File: config.mk
export PLATFORM = asap7
export DESIGN_NAME = html_layout_engine
export DESIGN_NICKNAME = d
export VERILOG_FILES = /design/src/rtl/html_layout_engine.sv
export SDC_FILE = /design/constraint.sdc
export NUM_CORES = 1
export LEC_CHECK = 0
export ABC_AREA = 1
export ABC_CLOCK_PERIOD_IN_PS = 592
export BUFFER_PORTS_ARGS = -buffer_cell BUFx2_ASAP7_75t_R
export CORE_MARGIN = 0.5
export CORE_UTILIZATION = 55
export CORNER = BC
export CTS_CLUSTER_DIAMETER = 8
export DETAILED_ROUTE_END_ITERATION = 16
export PLACE_DENSITY = 0.7
export SKIP_LAST_GASP = 1
export SYNTH_ARGS = -nofsm -noshare
export SYNTH_HDL_FRONTEND = slang
export SYNTH_SLANG_ARGS = --single-unit
export TNS_END_PERCENT = 5
File: constraint.sdc
# times in ps, capacitances in fF
create_clock -name clock -period 592 [get_ports clock]
set_input_delay 177.6 -clock clock [delete_from_list [all_inputs] [get_ports clock]]
set_output_delay 177.6 -clock clock [all_outputs]
set_load 2 [all_outputs]
File: src/rtl/html_layout_engine.sv
// html_layout_engine: nested style/box context stack turning markup events into rect and glyph draw commands.
// Define LAYOUT_WRAP_EN to wrap text at the box's right edge instead of suppressing overflowing glyphs.
`ifndef ELE_TAG_BITES
`define ELE_TAG_BITES 2
`endif
`ifndef TAG_BODY
`define TAG_BODY 2'd0
`endif
`ifndef TAG_P
`define TAG_P 2'd1
`endif
`ifndef TAG_DIV
`define TAG_DIV 2'd2
`endif
`ifndef ATTRIBUTE_TYPE_BITES
`define ATTRIBUTE_TYPE_BITES 4
`endif
`ifndef ATT_COLOR
`define ATT_COLOR 4'd0
`define ATT_SIZE 4'd1
`define ATT_WIDTH 4'd2
`define ATT_HEIGHT 4'd3
`define ATT_BG 4'd4
`define ATT_MARGIN 4'd5
`define ATT_PADDING 4'd6
`define ATT_BORDER 4'd7
`endif

module html_layout_engine #(
    parameter int X_W = 8,
    parameter int Y_W = 7,
    parameter int COLOR_W = 3,
    parameter int VAL_W = 8,
    parameter int STACK_DEPTH = 4,
    parameter int SCREEN_W = 160,
    parameter int SCREEN_H = 120,
    parameter int FONT_W = 5,
    parameter int FONT_H = 7,
    parameter int KERNING = 1
) (
    input  logic                             clock,
    input  logic                             reset,
    input  logic                             evt_valid,
    output logic                             evt_ready,
    input  logic [1:0]                       evt_kind,
    input  logic [`ELE_TAG_BITES-1:0]        evt_tag,
    input  logic [`ATTRIBUTE_TYPE_BITES-1:0] evt_attr_type,
    input  logic [VAL_W-1:0]                 evt_attr_value,
    input  logic [7:0]                       evt_char,
    output logic                             rect_valid,
    input  logic                             rect_ready,
    output logic [X_W-1:0]                   rect_x,
    output logic [Y_W-1:0]                   rect_y,
    output logic [X_W-1:0]                   rect_w,
    output logic [Y_W-1:0]                   rect_h,
    output logic [COLOR_W-1:0]               rect_bg,
    output logic [COLOR_W-1:0]               rect_border_color,
    output logic                             rect_has_border,
    output logic                             glyph_valid,
    input  logic                             glyph_ready,
    output logic [7:0]                       glyph_char,
    output logic [X_W-1:0]                   glyph_x,
    output logic [Y_W-1:0]                   glyph_y,
    output logic [VAL_W-1:0]                 glyph_size,
    output logic [COLOR_W-1:0]               glyph_color,
    output logic [$clog2(STACK_DEPTH+1)-1:0] depth,
    output logic                             err_overflow,
    output logic                             err_underflow
);
    localparam int XW1 = X_W + 1;
    localparam int YW1 = Y_W + 1;
    localparam int DW = $clog2(STACK_DEPTH + 1);

    typedef enum logic [2:0] {IDLE, APPLY, EMIT_RECT, EMIT_GLYPH, POP} state_t;

    typedef struct packed {
        logic [COLOR_W-1:0] color;
        logic [VAL_W-1:0]   size;
        logic [X_W-1:0]     bx;
        logic [Y_W-1:0]     by;
        logic [X_W-1:0]     bw;
        logic [Y_W-1:0]     bh;
        logic [VAL_W-1:0]   margin;
        logic [VAL_W-1:0]   padding;
        logic [COLOR_W-1:0] bg;
        logic               border_en;
        logic [COLOR_W-1:0] border_color;
        logic [XW1-1:0]     cx;
        logic [YW1-1:0]     cy;
    } ctx_t;

    function automatic ctx_t strip(input ctx_t c);
        ctx_t r = c;
        r.margin = '0;
        r.padding = '0;
        r.bw = '0;
        r.bh = '0;
        return r;
    endfunction

    state_t state;
    ctx_t cur, pend, child, par, root;
    ctx_t stk [0:(1<<DW)-1];
    logic [`ELE_TAG_BITES-1:0] tag_stk [0:(1<<DW)-1];
    logic [`ELE_TAG_BITES-1:0] op_tag;
    logic [7:0] dropped;
    logic [DW-1:0] top_i;
    logic [XW1-1:0] sw, adv, right, dx, gx;
    logic [YW1-1:0] sh, bot, gy;
    logic draw_rect, glyph_ok;

    assign evt_ready = state == IDLE && !reset;
    assign top_i = depth - 1'b1;

    always_comb begin
        root = '0;
        root.color = COLOR_W'(7);
        root.size = VAL_W'(1);
        root.bw = X_W'(SCREEN_W);
        root.bh = Y_W'(SCREEN_H);
        sw = XW1'(cur.size) * XW1'(FONT_W);
        adv = XW1'(cur.size) * XW1'(FONT_W + KERNING);
        sh = YW1'(cur.size) * YW1'(FONT_H);
        right = XW1'(cur.bx) + XW1'(cur.bw) - XW1'(cur.padding);
        bot = YW1'(cur.by) + YW1'(cur.bh);
        gx = cur.cx;
        gy = cur.cy;
`ifdef LAYOUT_WRAP_EN
        if (gx + sw > right) begin
            gx = XW1'(cur.bx) + XW1'(cur.padding);
            gy = gy + sh;
        end
        glyph_ok = gy + sh <= bot;
`else
        glyph_ok = gy + sh <= bot && gx + sw <= right;
`endif
        dx = cur.cx + XW1'(pend.margin);
        child = pend;
        child.bx = cur.bx;
        child.by = cur.by;
        child.bw = cur.bw;
        child.bh = cur.bh;
        if (op_tag == `TAG_BODY) begin
            child.bx = '0;
            child.by = '0;
            child.bw = X_W'(SCREEN_W);
            child.bh = Y_W'(SCREEN_H);
        end else if (op_tag == `TAG_DIV) begin
            child.bx = X_W'(dx);
            child.by = Y_W'(cur.cy + YW1'(pend.margin));
            // An unsized div stretches to whatever the parent has left on the right.
            child.bw = pend.bw != '0 ? pend.bw :
                       dx < XW1'(cur.bx) + XW1'(cur.bw) ? X_W'(XW1'(cur.bx) + XW1'(cur.bw) - dx) : '0;
            child.bh = pend.bh;
        end
        child.cx = XW1'(child.bx) + XW1'(pend.padding);
        child.cy = YW1'(child.by) + YW1'(pend.padding);
        draw_rect = op_tag == `TAG_BODY || (op_tag == `TAG_DIV && pend.bw != '0 && pend.bh != '0);
        par = stk[top_i];
        par.cx = XW1'(par.bx) + XW1'(par.padding);
        par.cy = tag_stk[top_i] == `TAG_P ? cur.cy + sh :
                 tag_stk[top_i] == `TAG_DIV ? YW1'(cur.by) + YW1'(cur.bh) + YW1'(cur.margin) : par.cy;
    end

    always_ff @(posedge clock) begin
        if (reset) begin
            state <= IDLE;
            depth <= '0;
            dropped <= '0;
            err_overflow <= 1'b0;
            err_underflow <= 1'b0;
            rect_valid <= 1'b0;
            glyph_valid <= 1'b0;
            op_tag <= '0;
            cur <= root;
            pend <= root;
        end else begin
            case (state)
                IDLE: if (evt_valid) begin
                    case (evt_kind)
                        2'd0: case (evt_attr_type)
                            `ATT_COLOR: pend.color <= COLOR_W'(evt_attr_value);
                            `ATT_SIZE: pend.size <= evt_attr_value;
                            `ATT_WIDTH: pend.bw <= X_W'(evt_attr_value);
                            `ATT_HEIGHT: pend.bh <= Y_W'(evt_attr_value);
                            `ATT_BG: pend.bg <= COLOR_W'(evt_attr_value);
                            `ATT_MARGIN: pend.margin <= evt_attr_value;
                            `ATT_PADDING: pend.padding <= evt_attr_value;
                            `ATT_BORDER: begin
                                pend.border_en <= 1'b1;
                                pend.border_color <= COLOR_W'(evt_attr_value);
                            end
                            default: ;
                        endcase
                        2'd1: if (depth == DW'(STACK_DEPTH)) begin
                            err_overflow <= 1'b1;
                            dropped <= dropped + 1'b1;
                        end else begin
                            op_tag <= evt_tag;
                            state <= APPLY;
                        end
                        2'd2: if (dropped != '0) dropped <= dropped - 1'b1;
                            else if (depth == '0) err_underflow <= 1'b1;
                            else state <= POP;
                        default: if (evt_char >= 8'h20) begin
                            cur.cx <= gx;
                            cur.cy <= gy;
                            if (glyph_ok) begin
                                glyph_char <= evt_char;
                                glyph_x <= X_W'(gx);
                                glyph_y <= Y_W'(gy);
                                glyph_size <= cur.size;
                                glyph_color <= cur.color;
                                glyph_valid <= 1'b1;
                                state <= EMIT_GLYPH;
                            end
                        end
                    endcase
                end
                APPLY: begin
                    stk[depth] <= cur;
                    tag_stk[depth] <= op_tag;
                    cur <= child;
                    pend <= strip(child);
                    depth <= depth + 1'b1;
                    rect_x <= child.bx;
                    rect_y <= child.by;
                    rect_w <= child.bw;
                    rect_h <= child.bh;
                    rect_bg <= child.bg;
                    rect_border_color <= child.border_color;
                    rect_has_border <= child.border_en;
                    rect_valid <= draw_rect;
                    state <= draw_rect ? EMIT_RECT : IDLE;
                end
                EMIT_RECT: if (rect_ready) begin
                    rect_valid <= 1'b0;
                    state <= IDLE;
                end
                EMIT_GLYPH: if (glyph_ready) begin
                    glyph_valid <= 1'b0;
                    cur.cx <= cur.cx + adv;
                    state <= IDLE;
                end
                POP: begin
                    cur <= par;
                    pend <= strip(par);
                    depth <= depth - 1'b1;
                    state <= IDLE;
                end
                default: state <= IDLE;
            endcase
        end
    end
endmodule

==> run summary, run 1 <==
=================================================================================
TritonCTS sink count                                                          813
Crit path from                                                            cur[74]
Areal power density over the cells                                   16510 nW/µm²
Leading cell type in the layout, fill and taps excluded                  DFFHQNx1
Worst VDD drop                                                            7494 µV
Async set-or-reset flop fraction in the synthesized netlist                     0
Critical path's largest stage delay                                         75 ps
Final count of negative-setup-slack endpoints                                   0
Number of nets produced by synthesis                                         4858
RSZ-0062 raised after global routing                                           no
Post-synthesis cell area                                                592.1 µm²
DR vias                                                                     41140
Cell leakage power                                                       389.0 nW
Flip-flop cell with the highest count after synthesis                    DFFHQNx1
Number of max-slew violations in the final report                               0
Total of hold buffers inserted after clock tree synthesis                       0
Accumulated negative setup slack                                             0 ps
Vertical die dimension                                                   33.81 µm
Layout overhead on the synthesized area                                    3.949%
Source-to-sink clock delay at the later pin of the worst-skew pair          82 ps
Final Hold Violating Endpoints                                                  0
Fmax                                                                     1774 MHz
Worst Hold Depth                                                                1
Routed wirelength normalized by instance count                           2.974 µm
Worst setup skew after layout                                            10.66 ps
Top cells by area in the synthesized netlist                         DFFHQNx1, AO21x1, NOR2x1
Sequential-to-total area share from yosys stat                             0.4004
DRT antenna net count                                                           0
Total inserted antenna cells                                                    0
Clock slew seen by the registers of the worst setup and hold paths          15 ps
Cell class contributing the biggest share of worst-path delay         adder cells
Cell count after placement                                                   4902
Layout cell share with drive strength beyond 1                             0.1856
Post-DP HPWL                                                              9996 µm
Reg-to-reg slack, setup                                                     28 ps
Commonest cells after routing, fill and taps aside                   DFFHQNx1, INVx1, AO21x1
Number of instances in the synthesized netlist                               4751
Effective utilization at floorplan                                         0.5539
Total routed wirelength                                                  14840 µm
Post-synth cell types                                                          42
CTS Root Buffer Type                                                        BUFx8
Via density                                                                 8.245
TritonCTS Buffers                                                              48
End of the critical path                                               glyph_x[1]
DRC Markers                                                                     0
Critical path buffer and inverter count                                         4
Fillers                                                                      5638
Final standard cell count with taps included and fillers excluded            4990
Reg-to-reg critical path endpoint                                      glyph_x[1]
Deepest level of the CTS H-tree                                                 2
Setup repair bufs after CTS                                                     0
Final critical-path share of the clock period                              0.9523
Slew of the pin with the lowest slew margin                              221.2 ps
Critical path depth in cells                                                   17
Standard-cell row count                                                       121
Status                                                               complete, no violations
CTS tree                                                                    built
Register area                                                           237.1 µm²
Overall power of the completed layout                                   0.01016 W
Total number of nets in the final design                                     4756
Core Box Area                                                            1069 µm²
Port buffer count                                                             107
Arrival @ worst endpoint                                                   627 ps
Yosys top cell by area                                                   DFFHQNx1
Global-route usage over all layers                                         0.1526
Critical path start-end classification                                    reg2reg
Required time of the critical path                                         656 ps
R2r worst-path depth                                                           17
Global placement routability congestion                                    0.6116
Crit path top cell by count                                                  FAx1
Total of warnings raised by yosys                                               1
I/O pins                                                                      108
Number of global-route vias before repair                                   34770
Number of cells upsized or downsized after cts                                  0
Relative slew slack                                                        0.3086
Horizontal die dimension                                                 33.81 µm
CP endpoint kind                                                        flip-flop
Worst min-delay path class                                                reg2reg
Time the worst path needs with I/O delays and setup                      563.7 ps
Overall die area                                                         1143 µm²
Grt ovf                                                                         0
Cell type of the slowest stage on the worst timing path                      FAx1
Element type at the critical path start                                 flip-flop
First-pass GRT wire length                                               21410 µm
Max-cap violations                                                              0
Area used by multi-input combinational logic                            294.7 µm²
Violation count after the first detailed-routing iteration                    918
Critical-path maximum fanout                                                   34
Largest net degree at the start of global routing                              97
Cell Chain, Critical Path                                            BUFx3 -> INVx1 -> FAx1 -> INVx1 -> FAx1 -> FAx1 -> NAND2x1 -> OA211x2 -> AO21x1 -> XNOR2x2 -> NOR2x1 -> AOI21x1 -> OAI21x1 -> AOI21x1 -> INVx4 -> OR2x6 -> OAI21x1
Share of the synthesized area in the top cell type                         0.4004
Synthesized area per cell                                              0.1246 µm²
First-pass iteration count of the detailed router                               6
Startpoint of the worst register-to-register path                         cur[74]
Synthesized flop and latch total                                              813
Buffers from clock root to sink, at most                                        3
=================================================================================
==> layer usage <==
metal,wire [µm],track usage,vias up
M1,-,-,15060
M2,5544,0.3721,23060
M3,7207,0.3124,2759
M4,1820,0.03900,260
M5,266,0.02026,6
M6,3,0,0
M7,0,0,-
==> cells by family (layout without fill, tap and decap cells) <==
group / count (synthesis) / in the layout / share of synthesized area
compound gates: 1597 / 1597 / 0.2896
xor+xnor: 77 / 77 / 0.02088
fa+ha+maj: 82 / 82 / 0.02777
buf+inv: 1129 / 1065 / 0.1031
flops: 813 / 813 / 0.4004
simple gates: 1053 / 1053 / 0.1583
==> report_power, final <==
| part | switching (W) | total (W) | internal (W) | leakage, nW |
|---|---|---|---|---|
| clock network | 0.000838 | 0.00175 | 0.000909 | 20.6 |
| logic | 0.00280 | 0.00487 | 0.00207 | 244 |
| registers | 0.000464 | 0.00354 | 0.00308 | 125 |
| total | 0.00410 | 0.0102 | 0.00606 | 389 |
==> cell usage after synthesis, types with 10 or more instances <==
| master | number |
|---|---|
| AND2x2 | 62 |
| AND3x1 | 46 |
| AO21x1 | 649 |
| AO221x1 | 74 |
| AO22x1 | 123 |
| AO32x1 | 35 |
| AOI211x1 | 10 |
| AOI21x1 | 86 |
| AOI221x1 | 16 |
| AOI22x1 | 19 |
| BUFx2 | 341 |
| DFFHQNx1 | 813 |
| FAx1 | 78 |
| INVx1 | 766 |
| NAND2x1 | 299 |
| NOR2x1 | 594 |
| OA211x2 | 53 |
| OA21x2 | 319 |
| OA22x2 | 23 |
| OAI21x1 | 135 |
| OAI22x1 | 55 |
| OR4x1 | 23 |
| XNOR2x2 | 22 |
| XOR2x2 | 54 |
==> worst min path at each step <==
| stage | start | slack [ps] | to |
|---|---|---|---|
| 2_1_floorplan | rect_w[0] | 34 | rect_w[0] |
| 3_3_place_gp | rect_w[6] | 35 | rect_w[6] |
| 3_5_place_dp | rect_w[6] | 35 | rect_w[6] |
| 4_1_cts | rect_w[6] | 35 | rect_w[6] |
| 5_1_grt | rect_w[0] | 37 | rect_w[0] |
| 6_report | rect_w[6] | 35 | rect_w[6] |
==> stage by stage <==
stage / hold WS [ps] / setup WS (ps) / instance area, µm² / util
after floorplan: 34.03 / 83.32 / 592.1 / -
after global placement: 34.99 / 53.14 / 592.8 / 0.5545
after detailed placement: 35.20 / 49.00 / 592.8 / 0.5545
after CTS: 35.40 / 39.52 / 615.5 / 0.5757
after global routing: 36.92 / 0.6663 / 615.5 / 0.5757
final: 35.10 / 28.26 / 615.5 / 0.5757
==> worst register-to-register path, stage by stage (launching register included) <==
cell and delay (ps):
DFFHQNx1 35, BUFx3 22, INVx1 54, FAx1 50, INVx1 16, FAx1 75
FAx1 46, NAND2x1 8, OA211x2 26, AO21x1 17, XNOR2x2 25, NOR2x1 10
AOI21x1 17, OAI21x1 16, AOI21x1 22, INVx4 23, OR2x6 48, OAI21x1 40
==> state kept, by name, summed over array words and instances (netlist names), 2 cells and up <==
register and cells:
tag_stk 16, dropped 8, rect_h 7, glyph_color 3, pend 15, cur 64, gx 9, rect_bg 3
child 34, op_tag 2, stk 576, rect_x 8, glyph_size 8, rect_w 8, depth 3, rect_border_color 3
glyph_char 8, rect_y 7, gy 8, state 3, glyph_y 7, glyph_x 8
==> final cells by class <==
type                       count  area share
clock buffer                  64     0.02956
clock inverter                24    0.007414
timing repair buffer         203     0.02925
inverter                     774     0.05540
multi-input combinational   2809      0.4789
sequential                   813      0.3852
tap                          303     0.01435
(Power assumes the default switching activity.)
==> run 2: changes to the inputs <==
- CORE_MARGIN: 0.5 -> 2
==> run 2 against run 1 <==
Against the previous run:
- die area up 19%
- highest routed layer is now M7
- routed wire length up 1.6%
- sequential share of layout area down 0.074 points
- fmax about the same
- combinational power about the same
- sequential power about the same
- global-route usage down 2.3 points
- core utilization up 0.59 points
- clock power up 3%
- critical path type unchanged
- clock skew up 0.45 ps
==> run summary, run 2 (same netlist as run 1, synthesis figures left out) <==
==================================================================================
Status                                                                complete, no violations   unchanged
Final instance area                                                      616.7 µm²   was 615.5 µm²
Cell leakage power                                                        389.4 nW   was 389.0 nW
DR vias                                                                      41150   was 41140
Global placement routability congestion                                     0.6332   was 0.6116
Port buffer count                                                              107   unchanged
Final Hold Violating Endpoints                                                   0   unchanged
Violation count after the first detailed-routing iteration                     983   was 918
Layout overhead on the synthesized area                                     4.149%   was 3.949%
Effective utilization at floorplan                                          0.5585   was 0.5539
Share of total power consumed by net switching                              0.4041   was 0.4038
Standard-cell row count                                                        120   was 121
Final count of negative-setup-slack endpoints                                    0   unchanged
Worst min-delay path class                                                 reg2reg   unchanged
Total of hold buffers inserted after clock tree synthesis                        0   unchanged
CP endpoint kind                                                         flip-flop   unchanged
Length of routed M3 wiring                                                 7224 µm   was 7207 µm
Cell Chain, Critical Path                                             INVx1 -> BUFx3 -> FAx1 -> INVx1 -> FAx1 -> FAx1 -> NAND2x1 -> OA211x2 -> AO21x1 -> XNOR2x2 -> NOR2x1 -> AOI21x1 -> OAI21x1 -> AOI21x1 -> INVx4 -> OR2x6 -> OAI21x1   was BUFx3 -> INVx1 -> FAx1 -> INVx1 -> FAx1 -> FAx1 -> NAND2x1 -> OA211x2 -> AO21x1 -> XNOR2x2 -> NOR2x1 -> AOI21x1 -> OAI21x1 -> AOI21x1 -> INVx4 -> OR2x6 -> OAI21x1
CTS tree                                                                     built   unchanged
Fmax                                                                      1776 MHz   was 1774 MHz
Critical path start-end classification                                     reg2reg   unchanged
Element type at the critical path start                                  flip-flop   unchanged
Total routed wirelength                                                   15080 µm   was 14840 µm
Number of global-route vias before repair                                    35400   was 34770
DRT antenna net count                                                            0   unchanged
Number of max-slew violations in the final report                                0   unchanged
Global-route usage over all layers                                          0.1293   was 0.1526
Total inserted antenna cells                                                     0   unchanged
Largest net degree at the start of global routing                               71   was 97
TritonCTS Buffers                                                               48   unchanged
Slew of the pin with the lowest slew margin                               226.8 ps   was 221.2 ps
Placed standard-cell area                                                592.5 µm²   was 592.8 µm²
RSZ-0062 raised after global routing                                            no   unchanged
Leading cell type in the layout, fill and taps excluded                   DFFHQNx1   unchanged
Sum of M4 wire segment lengths after detailed routing                      1921 µm   was 1820 µm
Worst setup skew after layout                                             11.11 ps   was 10.66 ps
I/O pins                                                                       108   unchanged
Combinational Power Share                                                    0.476   was 0.480
Register with the highest flop count                                           stk   unchanged
Vertical die dimension                                                    36.81 µm   was 33.81 µm
CTS Root Buffer Type                                                         BUFx8   unchanged
Total number of nets in the final design                                      4760   was 4756
Clk network pwr share                                                        0.177   was 0.172
Cell internal power dissipation                                         0.006086 W   was 0.006060 W
Routed wirelength normalized by instance count                            3.019 µm   was 2.974 µm
Layout cell share with drive strength beyond 1                              0.1867   was 0.1856
Critical-path maximum fanout                                                    34   unchanged
Required time of the critical path                                          661 ps   was 656 ps
Max-cap violations                                                               0   unchanged
DRC Markers                                                                      0   unchanged
Overall die area                                                          1355 µm²   was 1143 µm²
TritonCTS sink count                                                           813   unchanged
Relative slew slack                                                         0.2911   was 0.3086
Fillers                                                                       5479   was 5638
Critical path buffer and inverter count                                          4   unchanged
First-pass iteration count of the detailed router                                5   was 6
Wire length on M2                                                          5552 µm   was 5544 µm
Critical path's largest stage delay                                          74 ps   was 75 ps
Horizontal die dimension                                                  36.81 µm   was 33.81 µm
Deepest level of the CTS H-tree                                                  2   unchanged
Time the worst path needs with I/O delays and setup                       563.2 ps   was 563.7 ps
Cell type of the slowest stage on the worst timing path                       FAx1   unchanged
Crit path top cell by count                                                   FAx1   unchanged
Accumulated negative setup slack                                              0 ps   unchanged
Clock slew seen by the registers of the worst setup and hold paths           14 ps   was 15 ps
Arrival @ worst endpoint                                                    632 ps   was 627 ps
Number of cells upsized or downsized after cts                                   0   unchanged
Worst-case hold slack                                                     35.52 ps   was 35.10 ps
Cell class contributing the biggest share of worst-path delay          adder cells   unchanged
Final critical-path share of the clock period                               0.9513   was 0.9523
Sequential Power Share                                                       0.348   was 0.349
Areal power density over the cells                                    16560 nW/µm²   was 16510 nW/µm²
First-pass GRT wire length                                                21780 µm   was 21410 µm
Core Box Area                                                             1060 µm²   was 1069 µm²
Net Sw Power                                                            0.004128 W   was 0.004104 W
Flip-flop count of the largest register, all copies and words added            576   unchanged
Post-DP HPWL                                                              10270 µm   was 9996 µm
Buffers from clock root to sink, at most                                         3   unchanged
Commonest cells after routing, fill and taps aside                    DFFHQNx1, INVx1, AO21x1   unchanged
Source-to-sink clock delay at the later pin of the worst-skew pair           85 ps   was 82 ps
Grt ovf                                                                          0   unchanged
Via density                                                                  8.240   was 8.245
Worst VDD drop                                                             7975 µV   was 7494 µV
==================================================================================
-- run 2: cell count changes in the layout (fill, tap and decap cells not counted) --
| cell | delta |
|---|---|
| INVx3 | -2 |
| BUFx24 | -2 |
| CKINVDCx10 | -1 |
| CKINVDCx6p67 | -1 |
| CKINVDCx14 | +1 |
| CKINVDCx8 | +2 |
| BUFx4f | -2 |
| INVx8 | +4 |
| INVx5 | +1 |
| BUFx2 | -2 |
| INVx6 | -1 |
| CKINVDCx12 | +1 |
| BUFx12 | +2 |
| BUFx6f | +6 |
-- run 2: area by class of cell --
class / count / area, µm² / share of cell area
Timing Repair Buffer: 207 / 18.01 / 0.02920
Sequential cell: 813 / 237.1 / 0.3844
Inverter: 774 / 34.10 / 0.05530
Clock inverter: 28 / 5.715 / 0.009268
Clock buffer: 62 / 18.28 / 0.02965
Tap cell: 301 / 8.777 / 0.01423
Multi-Input combinational cell: 2809 / 294.7 / 0.4779
-- run 2: path summary, 6_finish.rpt --
check             startpoint            end  slack [ps]  depth (start not counted)
setup / recovery     cur[73]  glyph_size[1]          29                         17
hold / removal     rect_w[3]      rect_w[3]          36                          1
setup reg to reg     cur[73]  glyph_size[1]          29                         17
hold reg to reg    rect_w[3]      rect_w[3]          36                          1
-- run 2: repair_timing --
item | 4_1_cts | 5_1_grt
endpoints found under the setup margin | 0 | 2
endpoints found under the hold margin | 0 | 0
setup buffers | 0 | 2
-- run 2: through the flow --
step	worst slack, ps	instances	utilization	power (W)
6_report	28.83	4994	0.5817	0.01021
5_1_grt	12.01	4994	0.5817	0.01047
2_1_floorplan	83.32	4751	-	0.007686
3_3_place_gp	57.95	4902	0.5589	0.008400
4_1_cts	43.94	4992	0.5815	0.01017
3_5_place_dp	54.87	4902	0.5589	0.008415
-- run 2: metal layers --
layer / global-route usage / part of all wire / vias to the layer above
M2: 0.3105 / 0.37 / 22870
M7: 0.0009818 / 0.0017 / -
M1: - / - / 15070
M4: 0.03600 / 0.13 / 309
M3: 0.2629 / 0.48 / 2874
M6: 0 / 0.00073 / 14
M5: 0.01885 / 0.022 / 17
-- run 2: power groups by stage --
stage	registers (W)	clock network, W	logic [W]
3_3_place_gp	0.00362	0	0.00478
5_1_grt	0.00357	0.00186	0.00503
3_5_place_dp	0.00362	0	0.00479
6_report	0.00355	0.00180	0.00486
2_1_floorplan	0.00346	0	0.00423
4_1_cts	0.00355	0.00180	0.00481
-- run 2: worst register-to-register path, stage by stage (launching register included) --
cell and delay, ps:
DFFHQNx1 62, INVx1 24, BUFx3 30, FAx1 38, INVx1 16, FAx1 74
FAx1 46, NAND2x1 9, OA211x2 26, AO21x1 17, XNOR2x2 25, NOR2x1 10
AOI21x1 18, OAI21x1 17, AOI21x1 23, INVx4 24, OR2x6 44, OAI21x1 48
